### src/rtl/axi4_lite_pkg.sv
// Shared AXI4-Lite definitions: response codes and FSM state encodings
// for the slave and the master.
package axi4_lite_pkg;

    localparam logic [1:0] RESP_OKAY   = 2'b00;
    localparam logic [1:0] RESP_SLVERR = 2'b10;

    typedef enum logic {
        W_IDLE,
        W_RESP
    } w_state_e;

    typedef enum logic {
        R_IDLE,
        R_DATA
    } r_state_e;

    typedef enum logic [1:0] {
        M_IDLE,
        M_ADDR,
        M_DATA,
        M_RESP
    } m_state_e;

endpackage

### src/rtl/axi4_lite_regfile.sv
// Register bank: byte-enabled synchronous write, combinational read,
// asynchronous clear.
module axi4_lite_regfile #(
    parameter int NUM_REGS   = 16,
    parameter int DATA_WIDTH = 32
) (
    input  logic                          clk,
    input  logic                          rst_n,
    input  logic                          wen,
    input  logic [$clog2(NUM_REGS)-1:0]   widx,
    input  logic [DATA_WIDTH-1:0]         wdata,
    input  logic [DATA_WIDTH/8-1:0]       wstrb,
    input  logic [$clog2(NUM_REGS)-1:0]   ridx,
    output logic [DATA_WIDTH-1:0]         rdata
);

    logic [DATA_WIDTH-1:0] regs [NUM_REGS];

    always_ff @(posedge clk or negedge rst_n) begin
        if (!rst_n) begin
            for (int i = 0; i < NUM_REGS; i++) begin
                regs[i] <= '0;
            end
        end else if (wen) begin
            for (int b = 0; b < DATA_WIDTH/8; b++) begin
                if (wstrb[b]) begin
                    regs[widx][8*b +: 8] <= wdata[8*b +: 8];
                end
            end
        end
    end

    assign rdata = regs[ridx];

endmodule

### src/rtl/axi4_lite_slave.sv
// AXI4-Lite register slave: independent read and write FSMs over one
// register bank; out-of-range addresses answer SLVERR.
module axi4_lite_slave
    import axi4_lite_pkg::*;
#(
    parameter int ADDRESS_WIDTH = 32,
    parameter int DATA_WIDTH    = 32,
    parameter int NUM_REGS      = 16
) (
    input  logic                       ACLK,
    input  logic                       ARESETN,
    input  logic [ADDRESS_WIDTH-1:0]   S_AXI_AWADDR,
    input  logic                       S_AXI_AWVALID,
    output logic                       S_AXI_AWREADY,
    input  logic [DATA_WIDTH-1:0]      S_AXI_WDATA,
    input  logic [DATA_WIDTH/8-1:0]    S_AXI_WSTRB,
    input  logic                       S_AXI_WVALID,
    output logic                       S_AXI_WREADY,
    output logic [1:0]                 S_AXI_BRESP,
    output logic                       S_AXI_BVALID,
    input  logic                       S_AXI_BREADY,
    input  logic [ADDRESS_WIDTH-1:0]   S_AXI_ARADDR,
    input  logic                       S_AXI_ARVALID,
    output logic                       S_AXI_ARREADY,
    output logic [DATA_WIDTH-1:0]      S_AXI_RDATA,
    output logic [1:0]                 S_AXI_RRESP,
    output logic                       S_AXI_RVALID,
    input  logic                       S_AXI_RREADY
);

    localparam int B  = $clog2(DATA_WIDTH/8);
    localparam int IW = $clog2(NUM_REGS);

    function automatic logic in_range(input logic [ADDRESS_WIDTH-1:0] a);
        return (a >> (B + IW)) == '0;
    endfunction

    w_state_e w_state, w_next;
    r_state_e r_state, r_next;

    logic                  live;
    logic                  w_acc, r_acc;
    logic                  w_ok, r_ok;
    logic [1:0]            bresp_q, rresp_q;
    logic [DATA_WIDTH-1:0] rdata_q, rf_rdata;

    assign w_ok = in_range(S_AXI_AWADDR);
    assign r_ok = in_range(S_AXI_ARADDR);

    always_comb begin
        w_next = w_state;
        w_acc  = 1'b0;
        unique case (w_state)
            W_IDLE: begin
                w_acc = live && S_AXI_AWVALID && S_AXI_WVALID;
                if (w_acc) w_next = W_RESP;
            end
            W_RESP: begin
                if (S_AXI_BREADY) w_next = W_IDLE;
            end
        endcase
    end

    always_comb begin
        r_next = r_state;
        r_acc  = 1'b0;
        unique case (r_state)
            R_IDLE: begin
                r_acc = live && S_AXI_ARVALID;
                if (r_acc) r_next = R_DATA;
            end
            R_DATA: begin
                if (S_AXI_RREADY) r_next = R_IDLE;
            end
        endcase
    end

    // live holds ready low during reset and for the first edge after release
    always_ff @(posedge ACLK or negedge ARESETN) begin
        if (!ARESETN) begin
            live    <= 1'b0;
            w_state <= W_IDLE;
            r_state <= R_IDLE;
            bresp_q <= RESP_OKAY;
            rresp_q <= RESP_OKAY;
            rdata_q <= '0;
        end else begin
            live    <= 1'b1;
            w_state <= w_next;
            r_state <= r_next;
            if (w_acc) bresp_q <= w_ok ? RESP_OKAY : RESP_SLVERR;
            if (r_acc) begin
                rresp_q <= r_ok ? RESP_OKAY : RESP_SLVERR;
                rdata_q <= r_ok ? rf_rdata : '0;
            end
        end
    end

    axi4_lite_regfile #(
        .NUM_REGS   (NUM_REGS),
        .DATA_WIDTH (DATA_WIDTH)
    ) u_regfile (
        .clk   (ACLK),
        .rst_n (ARESETN),
        .wen   (w_acc && w_ok),
        .widx  (S_AXI_AWADDR[B+IW-1:B]),
        .wdata (S_AXI_WDATA),
        .wstrb (S_AXI_WSTRB),
        .ridx  (S_AXI_ARADDR[B+IW-1:B]),
        .rdata (rf_rdata)
    );

    assign S_AXI_AWREADY = w_acc;
    assign S_AXI_WREADY  = w_acc;
    assign S_AXI_BVALID  = (w_state == W_RESP);
    assign S_AXI_BRESP   = bresp_q;
    assign S_AXI_ARREADY = live && (r_state == R_IDLE);
    assign S_AXI_RVALID  = (r_state == R_DATA);
    assign S_AXI_RRESP   = rresp_q;
    assign S_AXI_RDATA   = rdata_q;

endmodule
### config.mk
export PLATFORM = asap7
export DESIGN_NAME = axi4_lite_slave
export DESIGN_NICKNAME = d
export VERILOG_FILES = /design/src/rtl/axi4_lite_pkg.sv /design/src/rtl/axi4_lite_regfile.sv /design/src/rtl/axi4_lite_slave.sv
export SDC_FILE = /design/constraint.sdc
export NUM_CORES = 1
export LEC_CHECK = 0
export BUFFER_PORTS_ARGS = -buffer_cell BUFx2_ASAP7_75t_R
export CORE_MARGIN = 3
export CORE_UTILIZATION = 50
export CORNER = BC
export DETAILED_ROUTE_END_ITERATION = 16
export PLACE_DENSITY = 0.79
export SYNTH_ARGS = -nofsm -noshare
export SYNTH_HDL_FRONTEND = slang
export SYNTH_SLANG_ARGS = --single-unit
### constraint.sdc
# times in ps, capacitances in fF
create_clock -name ACLK -period 590 [get_ports ACLK]
set_clock_uncertainty 20 [all_clocks]
set_input_delay 118 -clock ACLK [delete_from_list [all_inputs] [get_ports ACLK]]
set_output_delay 118 -clock ACLK [all_outputs]
set_load 2 [all_outputs]
==> run metrics <==
status complete, no violations; filler instances 4148; WHS Path Cells 1; Hold WC Path Type register to register; Worst setup EP type register; CP required 627 ps; Hold EP S_AXI_RRESP[1]; Final Wtd Congestion 0.5747; worst vdd ir 4.423 mV; H-tree depth 1; port bufs 141; Final Slew Violations 0; register bit total from synthesis 549; synth warn 1; n_diodes 0; Peak Freq 2578 MHz; Via density 7.838; Final ANT Viol Nets 0; Die Ht 35.32 µm; CTS tree done; Worst Reg2Reg Path Length in Cells 6; wire length on M3 4.523 mm; total power 0.002382 W; routed len/inst 2.612 µm; pwr/cell area 5267 mW/mm²; worst slew pin tran 230.8 ps; sequential share of the synthesized area 48.41%; NumNets Final 3427; crit share post-route 65.75%; Clk pin slew, worst setup/hold paths 16 ps; WL final 9.425 mm; worst skew pair latency 76 ps; share of layout cells above drive strength 1 30.69%; RSZ-0062 raised after global routing no; nature of the critical path startpoint input port; pin count of the biggest net entering global routing 112; hpwl dp 6.105 mm; Initial DRT Pass Iterations 4; initial core utilization 50.84%; Die Footprint 0.001248 mm²; Post-CTS Resized 0; Die W 35.32 µm; Netlist cell types 23; final setup fails 0; R2R Setup Slk 231 ps; Rel. slew slack 27.86%; final count of hold timing violations 0; max cap viols 0; cts bufs inserted 27; CP Data Arrival Time 425 ps; total vias in the final route 28280; critical path type input port to register; mapped cell area 429.9 µm²; setup repair bufs after CTS 0; Sink Count 549; total gr overflow 0; num ports 148; Avg Inst Size Synth 0.1501 µm²; Residual DRC 0; Total Routing Usage GR 8.772%; DR iter-0 viols 678; min Tclk post-route 387.9 ps; first-pass GRT wire length 13.99 mm; vias in the first global route 24040; Core Box Area 845.6 µm²; M2 wire length 3.165 mm; TNS Setup 0 ps; Root Buffer Master BUFx8; r2r startpoint S_AXI_BVALID; Post-Layout Cell Count 3608; # hold bufs at CTS 0; Row Count 107; area grow syn2layout 5.230%; Post-Syn Instances 2863; worst reg2reg path endpoint u_regfile.regs[157]; hold_sp S_AXI_RRESP[1]; Inst Count DP 3559; CTS Buffer Depth 3; M4 routed WL 1.297 mm; crit-path max FO 40; Lkg Pwr 265.3 nW
cells in the mapped netlist:
library cell	n	area, µm²
TIEHIx1	1	0.04374
OR2x2	34	2.974
AOI21x1	1	0.1166
OR3x1	9	0.7873
AND2x2	37	3.237
BUFx6f	66	9.623
AOI211x1	32	5.599
AND4x1	1	0.1021
AO32x1	32	3.732
NOR2x1	3	0.2624
BUFx12f	40	10.50
BUFx3	31	2.712
OR5x1	100	11.66
AO21x1	33	2.887
DFFASRHQNx1	549	208.1
OA211x2	224	26.13
OR4x1	52	5.307
NAND2x1	706	61.76
TIELOx1	1	0.04374
OA21x2	513	52.36
INVx1	245	10.72
OAI21x1	1	0.1166
BUFx2	152	11.08
metal layers:
metal	share of wire, %	GRT usage, %
M2	34	20.57
M7	0	0
M4	14	2.495
M5	4.6	2.598
M6	0.095	0
M3	48	17.29
worst max-delay path: stages:
cell and delay [ps]:
BUFx2 11, OR4x1 26, OR5x1 77, BUFx6f 38, OR5x1 81, NAND2x1 22, OA21x2 18
metrics by stage:
step           util (%)  worst slack, ps  hold slack, ps  instance area (µm²)
2_1_floorplan         -            251.7           18.23                453.9
4_1_cts           53.50            219.3           20.23                452.3
3_3_place_gp      52.18            143.5           20.09                441.2
3_5_place_dp      52.18            140.5           20.08                441.2
6_report          53.50            202.1           20.03                452.3
5_1_grt           53.50            204.4           19.06                452.3
cell families (layout without fill, tap and decap cells):
logic type,Yosys count,in the layout,share of synthesized area [%]
AND/OR/NAND/NOR,942,942,20.03
AO/OA/AOI/OAI,836,836,21.15
flip-flops,549,549,48.41
buffers and inverters,534,461,10.38
other,2,552,0.02035
how the worst max path moves through the flow:
| stage | slack [ps] | to | startpoint | cells after the start |
|---|---|---|---|---|
| after floorplan | 252 | u_regfile.regs[102] | S_AXI_AWADDR[18] | 9 |
| after global placement | 144 | u_regfile.regs[206] | S_AXI_AWADDR[23] | 7 |
| after detailed placement | 141 | u_regfile.regs[206] | S_AXI_AWADDR[23] | 7 |
| after CTS | 219 | u_regfile.regs[201] | S_AXI_AWADDR[23] | 7 |
| after global routing | 204 | u_regfile.regs[206] | S_AXI_AWADDR[23] | 7 |
| final | 202 | u_regfile.regs[157] | S_AXI_AWADDR[23] | 7 |
layout by cell type (no fill, tap or decap), types with 34 or more instances in the layout:
cell type | Yosys | final
OR5x1 | 100 | 100
NAND2x1 | 706 | 706
BUFx2 | 152 | 140
INVx1 | 245 | 244
AND2x2 | 37 | 37
TIEHIx1 | 1 | 550
DFFASRHQNx1 | 549 | 549
OR4x1 | 52 | 52
OA21x2 | 513 | 513
OA211x2 | 224 | 224
OR2x2 | 34 | 34
sequential cells by signal (all words and copies together), names as in the netlist:
register        cells
S_AXI_BVALID        1
S_AXI_RVALID        1
S_AXI_RRESP         1
live                1
S_AXI_RDATA        32
S_AXI_BRESP         1
u_regfile.regs    512
final cells by class:
class / instances / area, µm² / area share [%]
clock buffers: 38 / 10.22 / 2.259
well taps: 268 / 7.815 / 1.728
multi-input cells: 1778 / 177.0 / 39.14
tie cells: 552 / 24.14 / 5.338
repair buffers: 167 / 13.40 / 2.962
flip-flops and latches: 549 / 208.1 / 46.01
inverters: 245 / 10.75 / 2.376
clock inverters: 11 / 0.8748 / 0.1934
power breakdown:
| group | switching (W) | internal (W) |
|---|---|---|
| logic | 0.000159 | 0.0000677 |
| clock network | 0.000485 | 0.000497 |
| registers | 0.000000559 | 0.00117 |
Note: power is estimated with default switching activity, not from simulation.
